==> src/rtl/tile_scheduler.sv <==
// tile_scheduler: splits an M x N x K matmul workload into array-sized tile commands
// and issues them one at a time, waiting for the array to finish each tile.
module tile_scheduler #(
  parameter int INT8            = 8,
  parameter int NUM_MACS        = 5,
  parameter int NUM_PEs_PER_ROW = 5,
  parameter int NUM_ROWS        = 5
) (
  input  logic              clk,
  input  logic              rst,
  input  logic              load_workLoad,
  input  logic [2*INT8-1:0] M_size,
  input  logic [2*INT8-1:0] N_size,
  input  logic [2*INT8-1:0] K_size,
  input  logic              start,
  output logic              busy,
  output logic              done,
  output logic              size_err,
  output logic              cmd_valid,
  input  logic              cmd_ready,
  output logic [2*INT8-1:0] row_base,
  output logic [2*INT8-1:0] col_base,
  output logic [2*INT8-1:0] k_base,
  output logic [INT8-1:0]   rows_valid,
  output logic [INT8-1:0]   cols_valid,
  output logic [INT8-1:0]   k_valid,
  output logic              first_k,
  output logic              last_k,
  input  logic              array_done
);
  localparam int W = 2 * INT8;
  typedef enum logic [1:0] {IDLE, ISSUE, WAIT, FIN} state_t;
  state_t state, state_n;
  logic [W-1:0] m_q, n_q, k_q, m_e, n_e, k_e;
  logic [W-1:0] rb_n, cb_n, kb_n, rem_r, rem_c, rem_k;
  logic [W:0] k_sum, c_sum, r_sum;
  logic ld, zero, go, bad, fin_n, upd;
  // A load in the same cycle as start must be visible to that start
  assign ld    = state == IDLE && load_workLoad;
  assign m_e   = ld ? M_size : m_q;
  assign n_e   = ld ? N_size : n_q;
  assign k_e   = ld ? K_size : k_q;
  assign zero  = m_e == '0 || n_e == '0 || k_e == '0;
  assign go    = state == IDLE && start && !zero;
  assign bad   = state == IDLE && start && zero;
  assign k_sum = {1'b0, k_base} + (W+1)'(NUM_MACS);
  assign c_sum = {1'b0, col_base} + (W+1)'(NUM_PEs_PER_ROW);
  assign r_sum = {1'b0, row_base} + (W+1)'(NUM_ROWS);
  always_comb begin
    state_n = state;
    rb_n    = row_base;
    cb_n    = col_base;
    kb_n    = k_base;
    fin_n   = 1'b0;
    case (state)
      IDLE:  if (go) begin
        state_n = ISSUE;
        rb_n    = '0;
        cb_n    = '0;
        kb_n    = '0;
      end
      ISSUE: state_n = cmd_ready ? WAIT : ISSUE;
      WAIT:  if (array_done) begin
        state_n = ISSUE;
        kb_n    = k_sum[W-1:0];
        if (k_sum >= {1'b0, k_q}) begin
          kb_n = '0;
          cb_n = c_sum[W-1:0];
          if (c_sum >= {1'b0, n_q}) begin
            cb_n = '0;
            rb_n = r_sum[W-1:0];
            if (r_sum >= {1'b0, m_q}) begin
              state_n = FIN;
              fin_n   = 1'b1;
            end
          end
        end
      end
      default: state_n = IDLE;
    endcase
  end
  assign upd   = go || (state == WAIT && array_done && !fin_n);
  assign rem_r = m_e - rb_n;
  assign rem_c = n_e - cb_n;
  assign rem_k = k_e - kb_n;
  always_ff @(posedge clk) begin
    if (rst) begin
      state      <= IDLE;
      m_q        <= '0;
      n_q        <= '0;
      k_q        <= '0;
      done       <= 1'b0;
      size_err   <= 1'b0;
      row_base   <= '0;
      col_base   <= '0;
      k_base     <= '0;
      rows_valid <= '0;
      cols_valid <= '0;
      k_valid    <= '0;
      first_k    <= 1'b0;
      last_k     <= 1'b0;
    end else begin
      state    <= state_n;
      done     <= fin_n || bad;
      size_err <= bad ? 1'b1 : ld ? 1'b0 : size_err;
      if (ld) begin
        m_q <= M_size;
        n_q <= N_size;
        k_q <= K_size;
      end
      if (upd) begin
        row_base   <= rb_n;
        col_base   <= cb_n;
        k_base     <= kb_n;
        rows_valid <= rem_r < W'(NUM_ROWS) ? rem_r[INT8-1:0] : INT8'(NUM_ROWS);
        cols_valid <= rem_c < W'(NUM_PEs_PER_ROW) ? rem_c[INT8-1:0] : INT8'(NUM_PEs_PER_ROW);
        k_valid    <= rem_k < W'(NUM_MACS) ? rem_k[INT8-1:0] : INT8'(NUM_MACS);
        first_k    <= kb_n == '0;
        last_k     <= {1'b0, kb_n} + (W+1)'(NUM_MACS) >= {1'b0, k_e};
      end
    end
  end
  assign busy      = state != IDLE;
  assign cmd_valid = state == ISSUE;
endmodule
==> config.mk <==
export PLATFORM = ihp-sg13g2
export DESIGN_NAME = tile_scheduler
export DESIGN_NICKNAME = d
export VERILOG_FILES = /design/src/rtl/tile_scheduler.sv
export SDC_FILE = /design/constraint.sdc
export NUM_CORES = 1
export LEC_CHECK = 0
export BUFFER_PORTS_ARGS = -buffer_cell sg13g2_buf_2
export CORE_AREA = 18 18 212 215
export DETAILED_ROUTE_END_ITERATION = 12
export DIE_AREA = 0 0 230 233
export HOLD_SLACK_MARGIN = 0.12
export PLACE_DENSITY_LB_ADDON = 0.08
export SLEW_MARGIN = 40
export SYNTH_ARGS = -nofsm -noshare
export SYNTH_HDL_FRONTEND = slang
export SYNTH_SLANG_ARGS = --single-unit
==> constraint.sdc <==
create_clock -name clk -period 7.7 [get_ports clk]
set_clock_uncertainty 0.05 [all_clocks]
set_input_delay 1.155 -clock clk [delete_from_list [all_inputs] [get_ports clk]]
set_output_delay 1.155 -clock clk [all_outputs]
set_load 0.02 [all_outputs]
# [Word-level counts from Yosys, hierarchy flattened]
# Cells that the tools add are included.
[word_totals] ff_bits=126 latchBits=0 mem_bits_rw=0 mem_bits_ro=0 inputBits=54 output_inout_bits=78 word_cells=86 mem_count=0
[op_classes] addsub=7 n_mul=0 div_mod_pow=0 order_cmp=7 n_eq_ne=4 shift=0 n_mux=34 n_bitwise=0 n_reduce_logical=20
[ops] op="$mux W16" n=14
[ops] op="$pmux W16 S2" n=3
[ops] op="$add A16 B3 Y17 const B" n=4
[ops] op="$ge A17 B16 Y1" n=4
[ops] op="$logic_not A16 Y1" n=4
[ops] op="$lt A16 B3 Y1 const B" n=3
[ops] op="$sub A16 B16 Y16" n=3
[ops] op="$mux W8" n=3
[ops] op="$mux W2" n=6
[ops] op="$mux W1" n=7
[ops] op="$logic_and A1 B1 Y1" n=6
[ops] op="$pmux W2 S3" n=1
[ops] op="$logic_or A1 B1 Y1" n=4
[ops] op="$ne A2 B2 Y1 const B" n=2
[ops] op="$reduce_bool A2 Y1" n=2
[ops] op="$eq A2 B1 Y1 const B" n=1
[ops] op="$eq A2 B2 Y1 const B" n=1
[ops] op="$logic_not A1 Y1" n=2
[ops] op="$logic_not A2 Y1" n=1
[ops] op="$reduce_and A2 Y1" n=1

# [Depth between registers and ports, before layout]
# Gate-level depths: netlist (run 1).
[logic_depth] depth_word=13 ltp_mapped=32 mapped_depth_nobuf=21

# [Least setup slack after synthesis (run 1)]
# Ideal clock, no wire load.
[synth_path] path_type="input -> register" from="input port load_workLoad" to="register cols_valid[1]" setup_ns=0.122 arrival_time_ns=4.200 required_ns=7.528 path_slack_ns=3.328 cell_stages=30 n_path_buf=10 cell_sequence="buf_4 > inv_1 > nor2_1 > buf_4 > buf_4 > mux2_1 > nor4_1 > nand4_1 > buf_1 > nand3_1 > buf_1 > nand2_1 > nand2_1 > buf_4 > o21ai_1 > a221oi_1 > buf_2 > o21ai_1 > buf_2 > a221oi_1 > nor3_2 > a221oi_1 > o21ai_1 > buf_2 > a21o_1 > a22oi_1 > and4_1 > buf_2 > a22oi_1 > nor2_1"
[synth_via] elab_chain_cells=12 word_cells_on_any_way=17 classes_between="add/sub (1); order compare (1); mux (6); reduce/logical (9)"
[synth_lines] item="start: declaration" line="11" rtl="input logic load_workLoad,"
[synth_lines] item="$logic_and A1 B1 Y1 *" line="39" rtl="assign ld = state == IDLE && load_workLoad;"
[synth_lines] item="$mux W16"
[synth_lines] item="$logic_not A16 Y1" line="43" rtl="assign zero = m_e == '0 || n_e == '0 || k_e == '0;"
[synth_lines] item="$logic_or A1 B1 Y1 (2 in series)" line="43"
[synth_lines] item="$logic_not A1 Y1" line="44" rtl="assign go = state == IDLE && start && !zero;"
[synth_lines] item="$logic_and A1 B1 Y1" line="44"
[synth_lines] item="$mux W16" line="56" rtl="IDLE: if (go) begin"
[synth_lines] item="$pmux W16 S2" line="55" rtl="case (state)"
[synth_lines] item="$sub A16 B16 Y16" line="84" rtl="assign rem_c = n_e - cb_n;"
[synth_lines] item="$lt A16 B3 Y1" line="116" rtl="cols_valid <= rem_c < W'(NUM_PEs_PER_ROW) ? rem_c[INT8-1:0] : INT8'(NUM_PEs_PER_ROW);"
[synth_lines] item="$mux W8" line="116"
[synth_lines] item="end signal: assignment" line="116"
[synth_lines] item="end: declaration" line="25" rtl="output logic [INT8-1:0] cols_valid,"
# Every way passes the cells marked *; elsewhere a longest branch is shown, timed or not.
# A chain may end at the register's enable or synchronous reset.

# [Worst setup path after layout (run 1)]
# Ends and elaborated chain as after synthesis.

==> metrics.md, run 1 <==
| Metric | Value |
|---|---|
| Status | `complete, but fails checks` |
| Failing checks | `fanout limit` |
| Combinational Power Share | `30.9%` |
| Finish-stage setup viols | `0` |
| First-pass GRT wire length | `95100 µm` |
| Max Cap Viol | `0` |
| Residual DRC | `0` |
| Final WL | `61200 µm` |
| Post-Synthesis Cells | `about 2100` |
| Critical Path AT | `about 6000 ps` |
| Die Area | `between 50000 and 60000 µm²` |
| Post-Syn Area | `24200 µm²` |
| Initial Utilization | `around two thirds` |
| Main synth FF type | `dfrbpq_1` |
| Peak Freq | `172 MHz` |
| Vias per inst | `6.93` |
| Clk Latency, worst-skew pair | `a little over 300 ps` |
| Worst Setup Path Type | `primary input to register` |
| Drt wl/cell | `27.9 µm` |
| Register bit total from synthesis | `roughly 110` |
| CP Cell Sequence | `buf_2 -> inv_1 -> nor2_1 -> buf_1 -> buf_1 -> mux2_1 -> nor4_1 -> nand4_1 -> nand3_1 -> nand2_1 -> nand2_1 -> buf_1 -> o21ai_1 -> a221oi_1 -> o21ai_1 -> a221oi_1 -> nor3_2 -> a221oi_1 -> o21ai_1 -> a21o_1 -> a22oi_1 -> and4_1 -> a22oi_1 -> nor2_1` |
| Sequential fraction of design power | `44.0%` |
| Pre-CTS setup slack | `1720 ps` |
| RSZ-0062 raised after global routing | `no` |
| Vias in the first global route | `approximately 14000` |
| Post-layout min period | `around 5800 ps` |
| Yosys warnings | `1` |
| Antenna violations before repair | `0` |
| Total Routing Usage GR | `14.9%` |
| Static Leak | `0.849 µW` |
| Post-CTS Setup Bufs | `0` |
| CTS Buffer Depth | `2` |
| Clk slew on worst S/H paths | `roughly 30 ps` |
| Sink Count | `111` |
| Worst Path Required | `7830 ps` |
| IO Pins | `132` |
| CP top delay family | `simple AND/OR/NAND/NOR gates` |
| Final hold vios | `0` |
| Register area share after synthesis | `22.5%` |
| Routed Antenna Nets | `0` |
| DRT Pass-1 Iters | `5` |
| Crit. End Element | `register` |
| Via count | `15236` |
| Worst Path Max Fanout | `8` |
| Most common cell after layout, fill and taps aside | `nor2_1` |
| Worst Slack Setup Final | `1880 ps` |
| N_diodes | `0` |
| Tap cells | `0` |
| Slew Limit Fails | `0` |
| Tcrit/Tclk final | `about 76%` |
| Final HPWL DP | `49600 µm` |
| Gr ovfl total | `0` |
| Fill count | `2039` |
| Sw frac | `30.8%` |
| Buf/Inv on CP | `5` |
| CTS Root Cell | `buf_8` |
| Slew HR | `69.4%` |
| Port Buf Inserts | `around 120` |
| Final Wtd Congestion | `0.560` |
| Pin count of the biggest net entering global routing | `17` |
| Sw Pwr | `606 µW` |
| Resize count post-CTS | `0` |
| Hold Path Class | `register to register` |
| CP peak stage delay | `380 ps` |
| Die height | `between 200 and 250 µm` |
| Critical path launch point type | `primary input` |
| Slowest-stage cell, CP | `nand4_1` |
| Nets@finish | `2253` |
| Internal Power | `1360 µW` |
| Syn Area/Cell | `11.5 µm²` |
| Area Growth Syn to Fin | `4.36%` |
| Most frequent cells in the layout | `nor2_1, o21ai_1, a21oi_1` |
| Die width | `between 200 and 250 µm` |
| Unique masters post-synth | `39` |
| FP Rows | `51` |
| TNS Setup | `0 ps` |
| Worst slew pin tran | `768 ps` |
| Maximum vdd drop | `2.92 mV` |
| PwrDens | `77.8 nW/µm²` |
| CTS H-tree depth | `4` |
| Inserted Clock Buffers | `17` |
| Drt first-iter violations | `1366` |
| CTS tree | `done` |
| Max-fanout violation count | `1` |
| Cts hold-fix bufs | `0` |
| Core ar. | `37300 µm²` |
| Share of layout cells above drive strength 1 | `6.73%` |
| Power share of the clock group | `between 20% and 30%` |
## cell type report
type | instances | area [µm²] | share of cell area, %
Clock inverter | 1 | 5.44 | 0.0215
Inverter | 86 | 470 | 1.86
Sequential cell | 111 | 5440 | 21.5
Timing Repair Buffer | 250 | 2020 | 8.02
Tie cell | 126 | 914 | 3.62
Multi-Input combinational cell | 1607 | 15700 | 62.0
Clock buffer | 17 | 749 | 2.97
## per-stage QoR
stage | total power, µW | std cells | util, % | instance area [µm²] | hold WS (ps)
6_report | 1970 | 2198 | 67.7 | 25300 | 248
5_1_grt | 2050 | 2198 | 67.7 | 25300 | 272
4_1_cts | 1960 | 2198 | 67.7 | 25300 | 251
3_5_place_dp | 1460 | 2180 | 65.7 | 24500 | 243
3_3_place_gp | 1440 | 2180 | 65.7 | 24500 | 237
2_1_floorplan | 1330 | 2232 | - | 25100 | 274
## registers in the layout (all words and copies together) (netlist names)
signal	flops
col_base	16
k_base	16
k_q	16
m_q	16
n_q	16
row_base	16
cols_valid	3
k_valid	3
rows_valid	3
state	2
done	1
first_k	1
last_k	1
size_err	1
## metal layers
metal / GRT usage (%) / wire [µm] / share of wire, % / up-vias
Metal2: 35.0 / 27700 / 45 / 6937
Metal1: - / - / - / 7385
Metal3: 24.2 / 27500 / 45 / 875
Metal4: 1.33 / 5780 / 9.4 / 39
Metal5: 0 / 153 / 0.25 / -
## power by group through the flow
stage	Combinational (µW)	Sequential, µW	Clock [µW]
after floorplan	472	858	0
after global placement	574	870	0
after detailed placement	587	871	0
after CTS	590	864	502
after global routing	662	869	523
final	607	865	494
## worst paths after layout
kind                                    start  slack, ps  depth (start not counted)       endpoint
worst min register to register        first_k        250                          2        first_k
worst min-delay path                  first_k        250                          2        first_k
worst max-delay path            load_workLoad       1880                         24  cols_valid[1]
worst max register to register       state[1]       2320                         24  cols_valid[1]
## cell families after synthesis
kind of cell / count (synthesis) / synth area share, %
AND/OR/NAND/NOR: 961 / 35.3
AO/OA/AOI/OAI: 566 / 24.0
buffers and inverters: 388 / 12.8
flip-flops: 111 / 22.5
XOR/XNOR: 42 / 2.52
multiplexers: 38 / 2.85
other: 2 / 0.0600
## cells in the mapped netlist (2+ instances only)
library cell / n / share of area (%)
a21o_1: 59 / 3.1
a21oi_1: 178 / 6.7
a21oi_2: 4 / 0.24
a221oi_1: 63 / 3.8
a22oi_1: 57 / 2.6
and2_1: 80 / 3.0
and3_1: 25 / 1.3
and4_1: 15 / 0.90
buf_1: 205 / 6.1
buf_2: 67 / 2.5
buf_4: 22 / 1.3
buf_8: 7 / 0.68
dfrbpq_1: 111 / 22
inv_1: 85 / 1.9
mux2_1: 38 / 2.8
nand2_1: 165 / 4.9
nand2b_1: 42 / 1.6
nand3_1: 101 / 3.8
nand3b_1: 18 / 0.94
nand4_1: 41 / 1.8
nor2_1: 238 / 7.1
nor2b_1: 52 / 1.9
nor3_1: 87 / 3.3
nor3_2: 2 / 0.13
nor4_1: 32 / 1.4
nor4_2: 5 / 0.45
o21ai_1: 205 / 7.7
or2_1: 32 / 1.2
or3_1: 14 / 0.73
or4_1: 9 / 0.54
xnor2_1: 32 / 1.9
xor2_1: 10 / 0.60
## worst register-to-register path, delay by kind of cell, from the launching register on
kind                   cells  stage delay [ps]
muxes                      1              230
and+or+nand+nor           10             2200
buffers and inverters      4              830
DFF                        1              260
AOI/OAI and AO/OA          9             1700
Power figures use the tool's default switching activity.
==> run 2: changes to the inputs <==
--- a/config.mk
+++ b/config.mk
@@ -6,9 +6,9 @@
 export NUM_CORES = 1
 export LEC_CHECK = 0
 export BUFFER_PORTS_ARGS = -buffer_cell sg13g2_buf_2
-export CORE_AREA = 18 18 212 215
+export CORE_AREA = 18 18 216 219
 export DETAILED_ROUTE_END_ITERATION = 12
-export DIE_AREA = 0 0 230 233
+export DIE_AREA = 0 0 234 237
 export HOLD_SLACK_MARGIN = 0.12
 export PLACE_DENSITY_LB_ADDON = 0.08
 export SLEW_MARGIN = 40
==> constraint.sdc (replaced) <==
create_clock -name clk -period 5.5 [get_ports clk]
set_clock_uncertainty 0.05 [all_clocks]
set_input_delay 0.825 -clock clk [delete_from_list [all_inputs] [get_ports clk]]
set_output_delay 0.825 -clock clk [all_outputs]
set_load 0.02 [all_outputs]
==> metrics.md, run 2 (synthesis results as in run 1) <==
| Metric | Value |
|---|---|
| Status | `complete, but fails checks` |
| Failing checks | `fanout limit` |
| Critical path's most frequent cell | `nand4_1` |
| Most frequent cells in the layout | `nor2_1, o21ai_1, a21oi_1` |
| PwrDens | `109 nW/µm² (+39%)` |
| CTS Root Cell | `buf_8` |
| Cts hold-fix bufs | `0 (unchanged)` |
| RSZ-0062 raised after global routing | `no` |
| Post-CTS Setup Bufs | `0 (unchanged)` |
| Area Growth Syn to Fin | `4.95%` |
| Die height | `237 µm (+1.7%)` |
| CP top delay family | `simple AND/OR/NAND/NOR gates` |
| Hold slack | `245 ps (-2.87 ps)` |
| Final hold vios | `0 (unchanged)` |
| Clk Latency, worst-skew pair | `310 ps (about the same)` |
| Tap cells | `0 (unchanged)` |
| Post-layout min period | `~5000 ps` |
| Initial Utilization | `62.3% (-2.6 points)` |
| Buf/Inv on CP | `1 (-4)` |
| Worst slew pin tran | `651 ps (-117 ps)` |
| Critical Path AT | `5090 ps (-860 ps)` |
| Port Buf Inserts | `116 (unchanged)` |
| CP Cell Sequence | `nand4_1 -> nor3_1 -> or2_1 -> nand4_1 -> or3_1 -> a221oi_1 -> o21ai_1 -> a21oi_2 -> buf_1 -> a22oi_1 -> nand4_1 -> nand4_1 -> a221oi_1 -> nor3_2 -> a221oi_1 -> o21ai_1 -> a21o_1 -> a22oi_1 -> and4_1 -> a22oi_1 -> nor2_1` |
| FP Rows | `52 (+2.0%)` |
| Finish-stage setup viols | `0 (unchanged)` |
| Die width | `234 µm (+1.7%)` |
| Hold Path Class | `register to register` |
| Residual DRC | `0 (unchanged)` |
| Drt wl/cell | `27.8 µm (-0.14%)` |
| Total Routing Usage GR | `14.4% (-0.44 points)` |
| Gr ovfl total | `0 (unchanged)` |
| Critical path launch point type | `register` |
| CP peak stage delay | `470 ps (+90 ps)` |
| Slew HR | `74.1% (+4.7 points)` |
| CTS H-tree depth | `4 (unchanged)` |
| Max-fanout violation count | `1 (unchanged)` |
| Worst Setup Path Type | `register to register` |
| Maximum vdd drop | `6.44 mV (+120%)` |
| Resize count post-CTS | `0 (unchanged)` |
| Max Cap Viol | `0 (unchanged)` |
| Share of layout cells above drive strength 1 | `6.86% (+0.12 points)` |
| First-pass GRT wire length | `94500 µm (-0.55%)` |
| Crit. End Element | `register` |
| TNS Setup | `0 ps (unchanged)` |
| Inserted Clock Buffers | `17 (unchanged)` |
| Worst Path Required | `5630 ps (-2200 ps)` |
| Routed Antenna Nets | `0 (unchanged)` |
| Final Wtd Congestion | `0.532 (-4.9%)` |
| Slew Limit Fails | `0 (unchanged)` |
| R2r setup slk | `540 ps (-1780 ps)` |
| CTS tree | `done` |
| Via count | `15312 (+0.50%)` |
| Antenna violations before repair | `0 (unchanged)` |
| Most common cell after layout, fill and taps aside | `nor2_1` |
| Peak Freq | `202 MHz` |
| Vias in the first global route | `14260 (-0.58%)` |
| CTS Buffer Depth | `2 (unchanged)` |
| Worst Path Max Fanout | `8 (unchanged)` |
| Static Leak | `0.929 µW (+9.4%)` |
| Clk slew on worst S/H paths | `30 ps (about the same)` |
| Vias per inst | `6.91 (-0.36%)` |
| Pin count of the biggest net entering global routing | `17 (unchanged)` |
| DRT Pass-1 Iters | `4 (-1)` |
| Final Power | `2760 µW (+40%)` |
| Final WL | `61700 µm (+0.72%)` |
| IO Pins | `132 (unchanged)` |
| Sink Count | `111 (unchanged)` |
| Nets@finish | `2272 (+0.84%)` |
| Final HPWL DP | `50500 µm (+1.8%)` |
| Die Area | `55500 µm² (+3.5%)` |
| Tcrit/Tclk final | `90.1%` |
| Drt first-iter violations | `1338 (-2.0%)` |
| N_diodes | `0 (unchanged)` |
| Core ar. | `38900 µm² (+4.2%)` |
| Slowest-stage cell, CP | `nor3_1` |
==> run 2: cell count changes in the layout (fill, tap and decap cells not counted), sizes merged <==
cell and change:
buf +19
==> run 2: final timing paths <==
path	cells after the start	startpoint	end
max	21	k_base[9]	cols_valid[1]
min	2	rows_valid[1]	rows_valid[1]
max reg2reg	21	k_base[9]	cols_valid[1]
min reg2reg	2	rows_valid[1]	rows_valid[1]
==> run 2: worst register-to-register path, stage delays in order (launching register included) <==
cell and delay (ps):
dfrbpq_1 270, nand4_1 320, nor3_1 470, or2_1 190, nand4_1 110, or3_1 180
a221oi_1 340, o21ai_1 380, a21oi_2 220, buf_1 210, a22oi_1 200, nand4_1 100
nand4_1 360, a221oi_1 320, nor3_2 130, a221oi_1 200, o21ai_1 160, a21o_1 150
a22oi_1 80, and4_1 240, a22oi_1 90, nor2_1 60
==> run 2: final cells by class <==
type,count,area [µm²]
multi-input combinational,1607,15700
fill,2203,13500
sequential,111,5440
timing repair buffer,269,2170
tie,126,914
clock buffer,17,749
inverter,86,470
clock inverter,1,5.44
==> run 2: power breakdown <==
group	switching, µW	internal (µW)
sequential	47.5	1160
combinational	543	308
clock	258	437
==> run 2: per-stage QoR <==
| stage | area [µm²] | setup slack [ps] | util [%] | instances |
|---|---|---|---|---|
| floorplan | 25100 | 1460 | - | 2232 |
| global placement | 24700 | 437 | 63.4 | 2199 |
| detailed placement | 24700 | 382 | 63.4 | 2199 |
| CTS | 25400 | 651 | 65.4 | 2217 |
| global route | 25400 | 156 | 65.4 | 2217 |
| finish | 25400 | 542 | 65.4 | 2217 |
==> run 2: per-layer routing <==
metal	GRT usage [%]	vias up	routed length, µm
Metal4	0.916	28	5420
Metal1	-	7430	-
Metal3	23.0	900	27600
Metal5	0.0250	-	246
Metal2	35.3	6954	28400
